==> src/rtl/lc3b_pc_unit.sv <==
// LC-3b program-counter stage: PC, condition codes, branch enable and a
// saturating taken-branch counter, all updated under control-FSM strobes.
module lc3b_pc_unit #(
    parameter logic [15:0] RESET_PC    = 16'h0000,
    parameter int          COUNT_WIDTH = 16
) (
    input  logic                   clk,
    input  logic                   reset_n,
    input  logic                   ld_pc,
    input  logic [1:0]             pcmux_sel,
    input  logic [15:0]            br_add_out,
    input  logic [15:0]            reg_target,
    input  logic [15:0]            mem_data,
    input  logic                   ld_cc,
    input  logic [15:0]            cc_src,
    input  logic                   ld_ben,
    input  logic [2:0]             ir_nzp,
    output logic [15:0]            pc_out,
    output logic [15:0]            pc_plus2,
    output logic [2:0]             cc_out,
    output logic                   ben,
    output logic [COUNT_WIDTH-1:0] taken_count
);

    typedef enum logic [1:0] {
        SEL_PLUS2  = 2'b00,
        SEL_BRADD  = 2'b01,
        SEL_REG    = 2'b10,
        SEL_MEM    = 2'b11
    } pcmux_e;

    logic [15:0] next_pc;
    logic [2:0]  next_cc;
    logic        branch_taken;

    assign pc_plus2 = pc_out + 16'd2;

    always_comb begin
        // NOTE: default first so every path assigns next_pc; no latch.
        next_pc = pc_plus2;
        case (pcmux_e'(pcmux_sel))
            SEL_PLUS2: next_pc = pc_plus2;
            SEL_BRADD: next_pc = br_add_out;
            SEL_REG:   next_pc = reg_target;
            SEL_MEM:   next_pc = mem_data;
            default:   next_pc = pc_plus2;
        endcase
        next_pc[0] = 1'b0;
    end

    // One-hot {n,z,p}: zero takes priority only when the sign bit is clear.
    always_comb begin
        next_cc = 3'b001;
        if (cc_src[15])
            next_cc = 3'b100;
        else if (cc_src == 16'h0000)
            next_cc = 3'b010;
    end

    assign branch_taken = ld_pc && (pcmux_sel == SEL_BRADD) && ben;

    // NOTE: non-blocking assignments so every register samples pre-edge
    // values; this is what lets BEN see the old CC when ld_cc fires too.
    always_ff @(posedge clk or negedge reset_n) begin
        if (!reset_n) begin
            pc_out      <= RESET_PC;
            cc_out      <= 3'b010;
            ben         <= 1'b0;
            taken_count <= '0;
        end else begin
            if (ld_pc)
                pc_out <= next_pc;
            if (ld_cc)
                cc_out <= next_cc;
            if (ld_ben)
                ben <= |(ir_nzp & cc_out);
            if (branch_taken && (taken_count != {COUNT_WIDTH{1'b1}}))
                taken_count <= taken_count + 1'b1;
        end
    end

endmodule

==> config.mk <==
export PLATFORM = ihp-sg13g2
export DESIGN_NAME = lc3b_pc_unit
export DESIGN_NICKNAME = d
export VERILOG_FILES = /design/src/rtl/lc3b_pc_unit.sv
export SDC_FILE = /design/constraint.sdc
export NUM_CORES = 1
export LEC_CHECK = 0
export BUFFER_PORTS_ARGS = -buffer_cell sg13g2_buf_2
export CAP_MARGIN = 15
export CORE_MARGIN = 20
export CORE_UTILIZATION = 35
export DETAILED_ROUTE_END_ITERATION = 6
export PLACE_DENSITY_LB_ADDON = 0.15
export SLEW_MARGIN = 5
export SYNTH_ARGS = -nofsm -noshare
export SYNTH_HDL_FRONTEND = slang
export SYNTH_SLANG_ARGS = --single-unit
==> constraint.sdc <==
create_clock -name clk -period 1.23 [get_ports clk]
set_input_delay 0.246 -clock clk [delete_from_list [all_inputs] [get_ports clk]]
set_output_delay 0.246 -clock clk [all_outputs]
set_load 0.01 [all_outputs]
After elaboration in Yosys (flattened, before gate mapping)

Index checks and enable logic that the tools add are counted.

Bits in registers: 35
Bits in latches: 0
Bits in writable memories: 0
Memory bits (read-only): 0
Input port bits: 74
Output and inout bits: 52
Word-level logic and storage cells: 20
Memories kept: 0

Add/subtract/negate cells: 2
$mul: 0
Div/mod/pow operators: 0
Magnitude comparators: 0
Equal/unequal tests: 4
Shifts and indexed selects: 0
Mux-type cells: 3
Bitwise logic cells: 1
Reduce and logical (&&, ||, !) cells: 6

Operator list:

| kind                                          | number |
|---|---|
| case mux 16 bit (4 select lines)              | 1 |
| adder 16 x 1 -> 16 bit, second input constant | 1 |
| adder 16 x 2 -> 16 bit, second input constant | 1 |
| zero test 16 bit                              | 1 |
| inequality test 16 bit, second input constant | 1 |
| == test 2 bit, second input constant          | 2 |
| bitwise AND 3 bit                             | 1 |
| logical AND 1 bit                             | 3 |
| two-way mux 3 bit                             | 1 |
| OR reduction 3 bit                            | 1 |
| == test 2 x 1 -> 1 bit, second input constant | 1 |
| zero test 2 bit                               | 1 |
| two-way mux 2 bit                             | 1 |

Longest topological paths before layout

Gate-level depths: netlist (run 1).

Word-level depth: 4
Mapped depth: 7
Mapped depth without buffers: 4

Worst setup path before layout (run 1)

Ideal clock, no wire load.

Path kind: reg-to-output
From: register pc_out[5]
To: output pc_plus2[14]
Arrival time: 0.983 ns
Data required time: 0.984 ns
Slack: 0.001 ns
Stages on the path, launching flop included: 8
Buffers on the path: 3
Cell sequence: dfrbpq_1 > buf_8 > and4_1 > buf_4 > and4_1 > buf_8 > nand2_1 > xnor2_1

Word-level cells in the longest chain between the ends: 1

Ends and longest elaborated chain:

| what                   | line | RTL |
|---|---|---|
| start, declared        | 18   | `output logic [15:0] pc_out,` |
| start signal, assigned | 72   | `pc_out <= next_pc;` |
| adder 16 x 2 -> 16 bit | 36   | `assign pc_plus2 = pc_out + 16'd2;` |
| end, declared          | 19   | `output logic [15:0] pc_plus2,` |

Every way passes these cells.

Worst setup path after layout (run 1)

From: register pc_out[4]
To: output pc_plus2[14]

The elaborated chain is that of the path after synthesis.

==> qor.json, run 1 <==
{
  "synth_largest_type_area_fraction_pct": 40.0,
  "antenna_found_initial": 0,
  "setup_tns_ns": -0.954,
  "floorplan.rows": 28,
  "globalplace.congestion": 0.603,
  "clock-skew-final_ns": 0.00455,
  "min-delay-path-class": "input pin to flop",
  "synthesis.area_per_instance_um2": 16.7,
  "worstSetupEndpointType": "output port",
  "final_cell_mix": "buf_2 (129), buf_1 (47), dfrbpq_1 (29)",
  "clock_tree.htree_level_count": 3,
  "delay_heaviest_family_cp": "simple AND/OR/NAND/NOR gates",
  "slowest_stage": "and4_2",
  "detailedPlace.worstSlack_ns": 0.0333,
  "post-route-period-util_pct": 110,
  "startpoint_type": "flop",
  "setup-violations-final": 11,
  "drv_fanout": 0,
  "first_pass_iters": 4,
  "outcome": "finished, violations left",
  "cts.path.max_buffers": 2,
  "nWellTaps": 0,
  "fin_crit_ns": 1.35,
  "maxClockFrequency_mhz": 739,
  "grt_remaining_overflow": 0,
  "min-delay-start": "ld_ben",
  "seq_area_frac_synth_pct": 40.0,
  "finish.net_count": 512,
  "ant_nets": 0,
  "final_design_area_no_fill_um2": 5990,
  "grt_max_degree": 9,
  "max-vdd-ir-drop_mv": 6.81,
  "critical_path_arrival_ns": 1.11,
  "dr_total_vias": 2446,
  "slowest_delay_ns": 0.25,
  "static-leakage-power_nw": 385,
  "drc": 0,
  "r2r_setup_slack_ns": 0.09,
  "violations": "setup timing",
  "cts_inserted_buffers": 9,
  "number_of_synthesized_register_bits": 35,
  "worst_skew_pair.late_latency_ns": 0.22,
  "cts_tree": "done",
  "cp.buffers_inverters": 1,
  "detailedPlacementHpwl_um": 9770,
  "netlist_instances": 257,
  "unrepaired_setup_endpoints_after_global_routing": "yes",
  "metal4_wirelength_um": 158,
  "fin_ws_ns": -0.123,
  "buffer_type_at_the_clock_tree_root": "buf_4",
  "synth_top_flop_cell": "dfrbpq_1",
  "slew_headroom_pct": 90.0,
  "die_area_um2": 22700,
  "ys.warnings.count": 1,
  "drt-metal2-wl_um": 6070,
  "ys_top_cells_by_area": "dfrbpq_1 (40%), mux2_1 (6.8%), xnor2_1 (5.4%)",
  "fraction_of_final_layout_cells_with_drive_strength_greater_than_1_pct": 36.7,
  "wirelength_um": 11700,
  "tightestPinTransition_ns": 0.252,
  "pins_over_their_slew_limit": 0,
  "postLayoutCoreUtil_pct": 51.3,
  "metal3_wirelength_um": 5490,
  "vias_per_cell": 5.55,
  "cp_max_fo": 4,
  "clock-sinks": 35,
  "finalHoldViolations": 0,
  "min_to": "ben",
  "cts.hold.buffers_added": 0,
  "p_per_area_nw_per_um2": 524,
  "count_of_input_and_output_buffers": 120,
  "y_dimension_of_the_die_um": 151,
  "placed_area_um2": 5640,
  "mappedNetlistArea_um2": 4280,
  "grtUsageTotal_pct": 7.08,
  "n_antenna_cell": 0,
  "maxCapViolCount": 0,
  "drt-initial-drc-count": 126,
  "crit-reg2reg-launch": "pc_out[4]",
  "vias_in_the_first_global_route": 2655,
  "r2r_end": "pc_out[9]",
  "areaGrowthSynthToFinish_pct": 39.9,
  "mostFrequentLayoutCell": "buf_2",
  "cts.clk_slew.worst_paths_ns": 0.04,
  "wire_length_of_the_first_global_routing_pass_um": 17500,
  "chip_width_um": 151,
  "worstSetupPathType": "flop to output port",
  "synth_top_area_cell": "dfrbpq_1",
  "worst_r2r_path_depth": 7,
  "boundaryPins": 126,
  "synth.lib_cells_used.distinct": 33,
  "wl_per_cell_um": 26.6,
  "min_path_cells": 2,
  "timing.critical_path.required_ns": 0.98,
  "initial_cell_density_of_the_core_pct": 36.6,
  "design.core.area_um2": 11700,
  "crit_path_cell_trace": "and4_1, and4_2, nand2_2, xnor2_1, buf_2"
}
cell type report:
class	instances	area (um^2)
Sequential cell	35	1730
Inverter	6	32.7
Clock inverter	5	27.2
Timing Repair Buffer	185	1700
Clock buffer	9	131
Tie cell	2	14.5
Multi-Input combinational cell	199	2360
Fill cell	721	5700
how the worst max path moves through the flow:
stage	slack, ns	endpoint	cells after the start	startpoint
floorplan	0.001	pc_plus2[14]	7	pc_out[5]
global placement	0.06	pc_plus2[15]	5	pc_out[7]
detailed placement	0.03	pc_plus2[14]	5	pc_out[7]
CTS	-0.15	pc_plus2[14]	5	pc_out[6]
global route	-0.22	pc_plus2[14]	5	pc_out[6]
finish	-0.12	pc_plus2[14]	5	pc_out[4]
per-stage QoR:
stage               hold slack, ns  cells  total power (W)
global route                 0.158    441          0.00329
detailed placement           0.280    415          0.00256
finish                       0.178    441          0.00314
floorplan                    0.291    258          0.00215
CTS                          0.165    435          0.00313
global placement             0.280    415          0.00255
what timing repair did:
item	in CTS	in global routing
setup endpoints to repair	12	13
cloned	0	0
pin swaps	8	1
setup buffers	6	6
resized for setup	10	13
logic make-up (layout without fill, tap and decap cells):
| logic type | Yosys count | after routing | share of synthesized area [%] |
|---|---|---|---|
| AND/OR/NAND/NOR | 107 | 107 | 25.0 |
| AO/OA/AOI/OAI | 49 | 49 | 12.2 |
| flip-flops | 35 | 35 | 40.0 |
| XOR/XNOR | 24 | 24 | 8.14 |
| buffers and inverters | 22 | 205 | 5.04 |
| multiplexers | 19 | 19 | 9.45 |
| other | 1 | 2 | 0.170 |
flip-flops by register name, summed over array words and instances, names as in the netlist:
name / flops
taken_count: 16
cc_out: 3
pc_out: 15
ben: 1
report_power, final:
part | switching (W) | internal [W] | total, W
sequential | 0.0000680 | 0.00172 | 0.00179
clock | 0.000273 | 0.000280 | 0.000554
combinational | 0.000386 | 0.000408 | 0.000794
synth_stat cells, types with 3 or more instances:
cell / count
a21o_1: 11
a21oi_1: 13
a22oi_1: 14
and2_1: 6
and3_1: 4
and4_1: 4
buf_1: 9
buf_8: 3
dfrbpq_1: 35
inv_1: 6
mux2_1: 16
mux4_1: 3
nand2_1: 16
nand2b_1: 8
nand3_1: 13
nand3b_1: 4
nand4_1: 15
nor2_1: 8
nor2b_1: 4
nor3_1: 11
nor4_1: 4
nor4_2: 3
o21ai_1: 9
xnor2_1: 16
xor2_1: 8
per-layer routing:
| layer | vias to the layer above | share of wire (%) | GRT usage (%) |
|---|---|---|---|
| Metal3 | 43 | 47 | 12.1 |
| Metal4 | 4 | 1.3 | 0.0825 |
| Metal1 | 1335 | - | - |
| Metal2 | 1064 | 52 | 16.7 |
| Metal5 | - | 0.17 | 0 |
Power figures use the tool's default switching activity.
==> run 2: changes to the inputs <==
--- a/config.mk
+++ b/config.mk
@@ -7,7 +7,6 @@
 export LEC_CHECK = 0
 export BUFFER_PORTS_ARGS = -buffer_cell sg13g2_buf_2
 export CAP_MARGIN = 15
-export CORE_MARGIN = 20
 export CORE_UTILIZATION = 35
 export DETAILED_ROUTE_END_ITERATION = 6
 export PLACE_DENSITY_LB_ADDON = 0.15
==> run 2 against run 1 <==
  * The run still ends with setup timing unresolved
  * Sequential power hardly changed
  * Via count is 0.33% higher
  * Final cell count is 1.4% higher
  * Critical path depth stayed put
  * First-iteration DRC count is 18% lower
  * Wire length is 1.7% lower
  * Clock skew is 0.00054 ns lower
  * Power is 0.95% lower
  * Cell area is 0.42% lower
  * Sequential share of layout area is 0.062 points higher
  * Global-route usage is 0.50 points higher
  * Core utilization hardly changed
  * Critical endpoint unchanged
  * Largest cell class unchanged
==> qor.json, run 2 (same netlist as run 1, synthesis figures left out) <==
{
  "areaGrowthSynthToFinish_pct": 39.3,
  "detailedPlacementHpwl_um": 9410,
  "crit_path_cell_trace": "and4_1, and4_2, nand2_2, xnor2_1, buf_2",
  "drv_fanout": 0,
  "floorplan.rows": 28,
  "wirelength_um": 11500,
  "setup-violations-final": 14,
  "cp_max_fo": 4,
  "nWellTaps": 0,
  "design.core.area_um2": 11600,
  "layout_top_registers": "taken_count x16, pc_out x15, cc_out x3",
  "cts.clk_slew.worst_paths_ns": 0.04,
  "grt_busiest_layer": "Metal2",
  "post-route-period-util_pct": 110,
  "cts_inserted_buffers": 9,
  "vias_in_the_first_global_route": 2705,
  "fin_ws_ns": -0.129,
  "unrepaired_setup_endpoints_after_global_routing": "yes",
  "hold-worst-slack_ns": 0.154,
  "die_area_um2": 21200,
  "worstSetupPathType": "flop to output port",
  "n_antenna_cell": 0,
  "violations": "setup timing",
  "first_pass_iters": 4,
  "clock_tree.htree_level_count": 3,
  "wire_length_of_the_first_global_routing_pass_um": 18000,
  "maxClockFrequency_mhz": 736,
  "outcome": "finished, violations left",
  "min-delay-path-class": "input pin to flop",
  "slowest_delay_ns": 0.25,
  "wl_per_cell_um": 25.8,
  "globalplace.congestion": 0.602,
  "delay_heaviest_family_cp": "simple AND/OR/NAND/NOR gates",
  "final_design_area_no_fill_um2": 5960,
  "mostFrequentLayoutCell": "buf_2",
  "cts_tree": "done",
  "registers.top_by_ff_count": "taken_count",
  "initial_cell_density_of_the_core_pct": 36.8,
  "worstSetupEndpointType": "output port",
  "finish.net_count": 518,
  "n_fill_cell": 707,
  "fin_crit_ns": 1.36,
  "dr_total_vias": 2454,
  "grt_max_degree": 9,
  "p_total_w": 0.00311,
  "tightestPinTransition_ns": 0.264,
  "startpoint_type": "flop",
  "pins_over_their_slew_limit": 0,
  "timing.critical_path.required_ns": 0.98,
  "static-leakage-power_nw": 382,
  "cts.hold.buffers_added": 0,
  "setup_tns_ns": -1.08,
  "count_of_input_and_output_buffers": 120,
  "globalRoutemetal2Util_pct": 18.1,
  "drc": 0,
  "p_per_area_nw_per_um2": 521,
  "boundaryPins": 126,
  "y_dimension_of_the_die_um": 146,
  "chip_width_um": 146,
  "grt_remaining_overflow": 0,
  "placed_area_um2": 5590,
  "buffer_type_at_the_clock_tree_root": "buf_4",
  "critical_path_arrival_ns": 1.11,
  "cts.path.max_buffers": 2,
  "largest_register_ffs": 16,
  "clock-sinks": 35,
  "drt-initial-drc-count": 103,
  "vias_per_cell": 5.49,
  "fraction_of_final_layout_cells_with_drive_strength_greater_than_1_pct": 35.3,
  "finalHoldViolations": 0,
  "slowest_stage": "and4_2",
  "maxCapViolCount": 0,
  "groute.layer.metal3.usage_pct": 12.8,
  "clock-skew-final_ns": 0.00400,
  "ant_nets": 0,
  "slew_headroom_pct": 89.5,
  "cp.buffers_inverters": 1,
  "grtUsageTotal_pct": 7.58,
  "worst_skew_pair.late_latency_ns": 0.23,
  "metal4_use_gr_pct": 0,
  "antenna_found_initial": 0,
  "max-vdd-ir-drop_mv": 4.95,
  "final_cell_mix": "buf_2 (128), buf_1 (57), dfrbpq_1 (31)"
}
[run 2: cell count changes in the layout (fill, tap and decap cells not counted), sizes merged]
cell,before,now
buf,194,200
[run 2: through the flow]
| stage | instances | utilization (%) | worst slack (ns) |
|---|---|---|---|
| finish | 447 | 51.3 | -0.129 |
| CTS | 443 | 50.8 | -0.149 |
| floorplan | 258 | - | 0.00141 |
| global placement | 410 | 48.1 | 0.0548 |
| detailed placement | 410 | 48.1 | 0.0297 |
| global route | 447 | 51.3 | -0.231 |
[run 2: path summary, 6_finish.rpt]
kind / from / to / slack (ns) / depth (start not counted)
max: pc_out[4] / pc_plus2[14] / -0.13 / 5
min: ld_ben / ben / 0.15 / 2
max reg2reg: pc_out[4] / pc_out[11] / -0.10 / 10
min reg2reg: taken_count[6] / taken_count[6] / 0.29 / 1
max in group asynchronous: reset_n / pc_out[12] / 0.61 / 2
min in group asynchronous: reset_n / pc_out[7] / 0.29 / 1
[run 2: per-layer routing]
layer	wire, um	share of wire [%]	vias up
Metal1	-	-	1349
Metal2	6080	53	1090
Metal3	5420	47	15
Metal4	50	0.43	0
Metal5	0	0	-
[run 2: cell type report]
| cell class | count | area [um^2] | area share, % |
|---|---|---|---|
| timing repair buffer | 191 | 1670 | 28.0 |
| tie | 2 | 14.5 | 0.243 |
| clock buffer | 9 | 131 | 2.19 |
| multi-input combinational | 199 | 2370 | 39.7 |
| clock inverter | 5 | 27.2 | 0.456 |
| inverter | 6 | 32.7 | 0.548 |
| sequential | 35 | 1720 | 28.9 |
[run 2: power breakdown]
group,internal [W],total [W],switching [W]
Clock,0.000280,0.000561,0.000281
Sequential,0.00172,0.00180,0.0000757
Combinational,0.000378,0.000752,0.000374
[run 2: what timing repair did]
| item | in CTS | in global routing |
|---|---|---|
| pin swaps | 12 | 6 |
| gates resized for setup | 11 | 7 |
| setup buffers | 19 | 4 |
| endpoints found under the hold margin | 0 | 0 |
| setup endpoints to repair | 12 | 18 |
==> run 3: changes to the inputs <==
--- a/config.mk
+++ b/config.mk
@@ -7,6 +7,7 @@
 export LEC_CHECK = 0
 export BUFFER_PORTS_ARGS = -buffer_cell sg13g2_buf_2
 export CAP_MARGIN = 15
+export CORE_ASPECT_RATIO = 0.7
 export CORE_UTILIZATION = 35
 export DETAILED_ROUTE_END_ITERATION = 6
 export PLACE_DENSITY_LB_ADDON = 0.15
==> constraint.sdc (replaced) <==
create_clock -name clk -period 1.23 [get_ports clk]
set_input_delay 0.246 -clock clk [delete_from_list [all_inputs] [get_ports clk]]
set_output_delay 0.246 -clock clk [all_outputs]
set_load 0.1 [all_outputs]
==> run 3 against run 2 <==
  * The run still ends with setup timing unresolved
  * Sequential power barely moved
  * Power is 34% higher
  * Critical path depth stayed put
  * Critical endpoint is now pc_plus2[9]
  * First-iteration DRC count up 1.9%
  * Largest cell class unchanged
  * Via count is 6.0% higher
  * Clock skew is 0.0021 ns higher
  * Global-route usage up 0.13 points
  * Worst setup slack worse by 0.12 ns
  * Maximum frequency is 7.8% lower
==> qor.json, run 3 (same netlist as run 1, synthesis figures left out) <==
{
  "outcome": "finished, violations left",
  "violations": "setup timing",
  "crit-reg2reg-launch": "pc_out[4]",
  "die_area_um2": 21300,
  "cp_max_fo": 4,
  "pins_over_their_slew_limit": 0,
  "slowest_stage": "and4_2",
  "crit_path_cell_trace": "and4_2, buf_2, nand3_1, xnor2_1, buf_16",
  "worst_r2r_path_depth": 11,
  "maxClockFrequency_mhz": 678,
  "fraction_of_final_layout_cells_with_drive_strength_greater_than_1_pct": 42.1,
  "detailedPlacementHpwl_um": 9960,
  "min-delay-path-class": "input pin to flop",
  "setup-violations-final": 13,
  "grtUsageTotal_pct": 7.72,
  "static-leakage-power_nw": 384,
  "p_per_area_nw_per_um2": 638,
  "max-vdd-ir-drop_mv": 11.3,
  "vias_per_cell": 5.70,
  "timing.critical_path.required_ns": 0.98,
  "drv_fanout": 0,
  "dr_total_vias": 2601,
  "chip_width_um": 167,
  "clock_tree.htree_level_count": 3,
  "drc": 0,
  "cts.path.max_buffers": 2,
  "fin_crit_ns": 1.47,
  "cts.clk_slew.worst_paths_ns": 0.04,
  "largest_register_ffs": 16,
  "min_path_cells": 2,
  "clock-sinks": 35,
  "clock-skew-final_ns": 0.00613,
  "slowest_delay_ns": 0.21,
  "wire_length_of_the_first_global_routing_pass_um": 18500,
  "n_fill_cell": 695,
  "grt_max_degree": 9,
  "worst_skew_pair.late_latency_ns": 0.22,
  "cts_inserted_buffers": 9,
  "count_of_input_and_output_buffers": 120,
  "tightestPinTransition_ns": 0.277,
  "r2r_setup_slack_ns": -0.20,
  "finish.net_count": 525,
  "layout_top_registers": "taken_count x16, pc_out x15, cc_out x3",
  "wl_per_cell_um": 26.8,
  "design.core.area_um2": 11900,
  "min-delay-start": "ld_ben",
  "globalplace.congestion": 0.588,
  "p_total_w": 0.00418,
  "min_to": "ben",
  "ant_nets": 0,
  "setup_tns_ns": -2.54,
  "critical_path_arrival_ns": 1.23,
  "first_pass_iters": 4,
  "cts_tree": "done",
  "multiInputGateArea_um2": 2360,
  "floorplan.rows": 24,
  "worstSetupPathType": "flop to output port",
  "areaGrowthSynthToFinish_pct": 52.8,
  "detailedPlace.worstSlack_ns": -0.0805,
  "worstSetupEndpointType": "output port",
  "finalHoldViolations": 0,
  "post-route-period-util_pct": 120,
  "buffer_type_at_the_clock_tree_root": "buf_4",
  "registers.top_by_ff_count": "taken_count",
  "startpoint_type": "flop",
  "grt_remaining_overflow": 0,
  "y_dimension_of_the_die_um": 128,
  "r2r_end": "pc_out[9]",
  "initial_cell_density_of_the_core_pct": 35.9,
  "fin_ws_ns": -0.244,
  "wirelength_um": 12200,
  "layout.area.seq_um2": 1760,
  "unrepaired_setup_endpoints_after_global_routing": "yes",
  "mostFrequentLayoutCell": "buf_2",
  "slew_headroom_pct": 89.0,
  "nWellTaps": 0,
  "drt-initial-drc-count": 105,
  "antenna_found_initial": 0,
  "maxCapViolCount": 0,
  "vias_in_the_first_global_route": 2817,
  "final_cell_mix": "buf_2 (125), buf_1 (55), dfrbpq_2 (26)",
  "boundaryPins": 126,
  "n_antenna_cell": 0
}
[run 3: cell types whose count changed in the layout (fill, tap and decap cells not counted), sizes merged]
cell	change
buf	+9
[run 3: final cells by class]
class	count	share of cell area, %
Inverter	6	0.527
Multi-Input combinational cell	199	36.1
Tie cell	2	0.222
Clock inverter	5	0.416
Sequential cell	35	26.9
Clock buffer	11	2.22
Timing Repair Buffer	198	33.5
[run 3: how the worst max path moves through the flow]
stage	slack, ns	to	cells past startpoint	start
floorplan	-0.68	pc_plus2[14]	7	pc_out[5]
global placement	-0.06	pc_plus2[15]	5	pc_out[11]
detailed placement	-0.08	pc_plus2[15]	5	pc_out[7]
CTS	-0.26	pc_plus2[15]	5	pc_out[7]
global route	-0.35	pc_plus2[9]	5	pc_out[6]
finish	-0.24	pc_plus2[9]	5	pc_out[4]
[run 3: power by group]
group	switching, W	total, W	internal, W
Combinational	0.00117	0.00176	0.000594
Clock	0.000284	0.000583	0.000299
Sequential	0.0000886	0.00183	0.00174
Total	0.00154	0.00418	0.00264
[run 3: critical path, delay by kind of cell (launching register included)]
kind,cells,cell delay (ns)
xor+xnor,1,0.21
simple gates,2,0.36
buf+inv,2,0.25
flops,1,0.19
[run 3: through the flow]
step / cells / hold WS [ns] / util [%] / area, um^2
floorplan: 258 / 0.318 / - / 4370
global placement: 422 / 0.270 / 51.5 / 6140
detailed placement: 422 / 0.272 / 51.5 / 6140
CTS: 446 / 0.151 / 53.8 / 6410
global route: 456 / 0.148 / 54.8 / 6540
finish: 456 / 0.160 / 54.8 / 6540
[run 3: timing repair]
item / 4_1_cts / 5_1_grt
setup buffers: 9 / 11
setup endpoints to repair: 13 / 15
hold buffers: 0 / 0
gates resized for setup: 10 / 16
endpoints found under the hold margin: 0 / 0
gates cloned: 0 / 0
pin swaps: 11 / 11
[run 3: routing by layer]
metal	vias to the layer above	wire, um	global-route usage [%]
Metal5	-	0	0
Metal4	0	258	0
Metal3	52	5710	13.2
Metal2	1183	6250	18.3
Metal1	1366	-	-
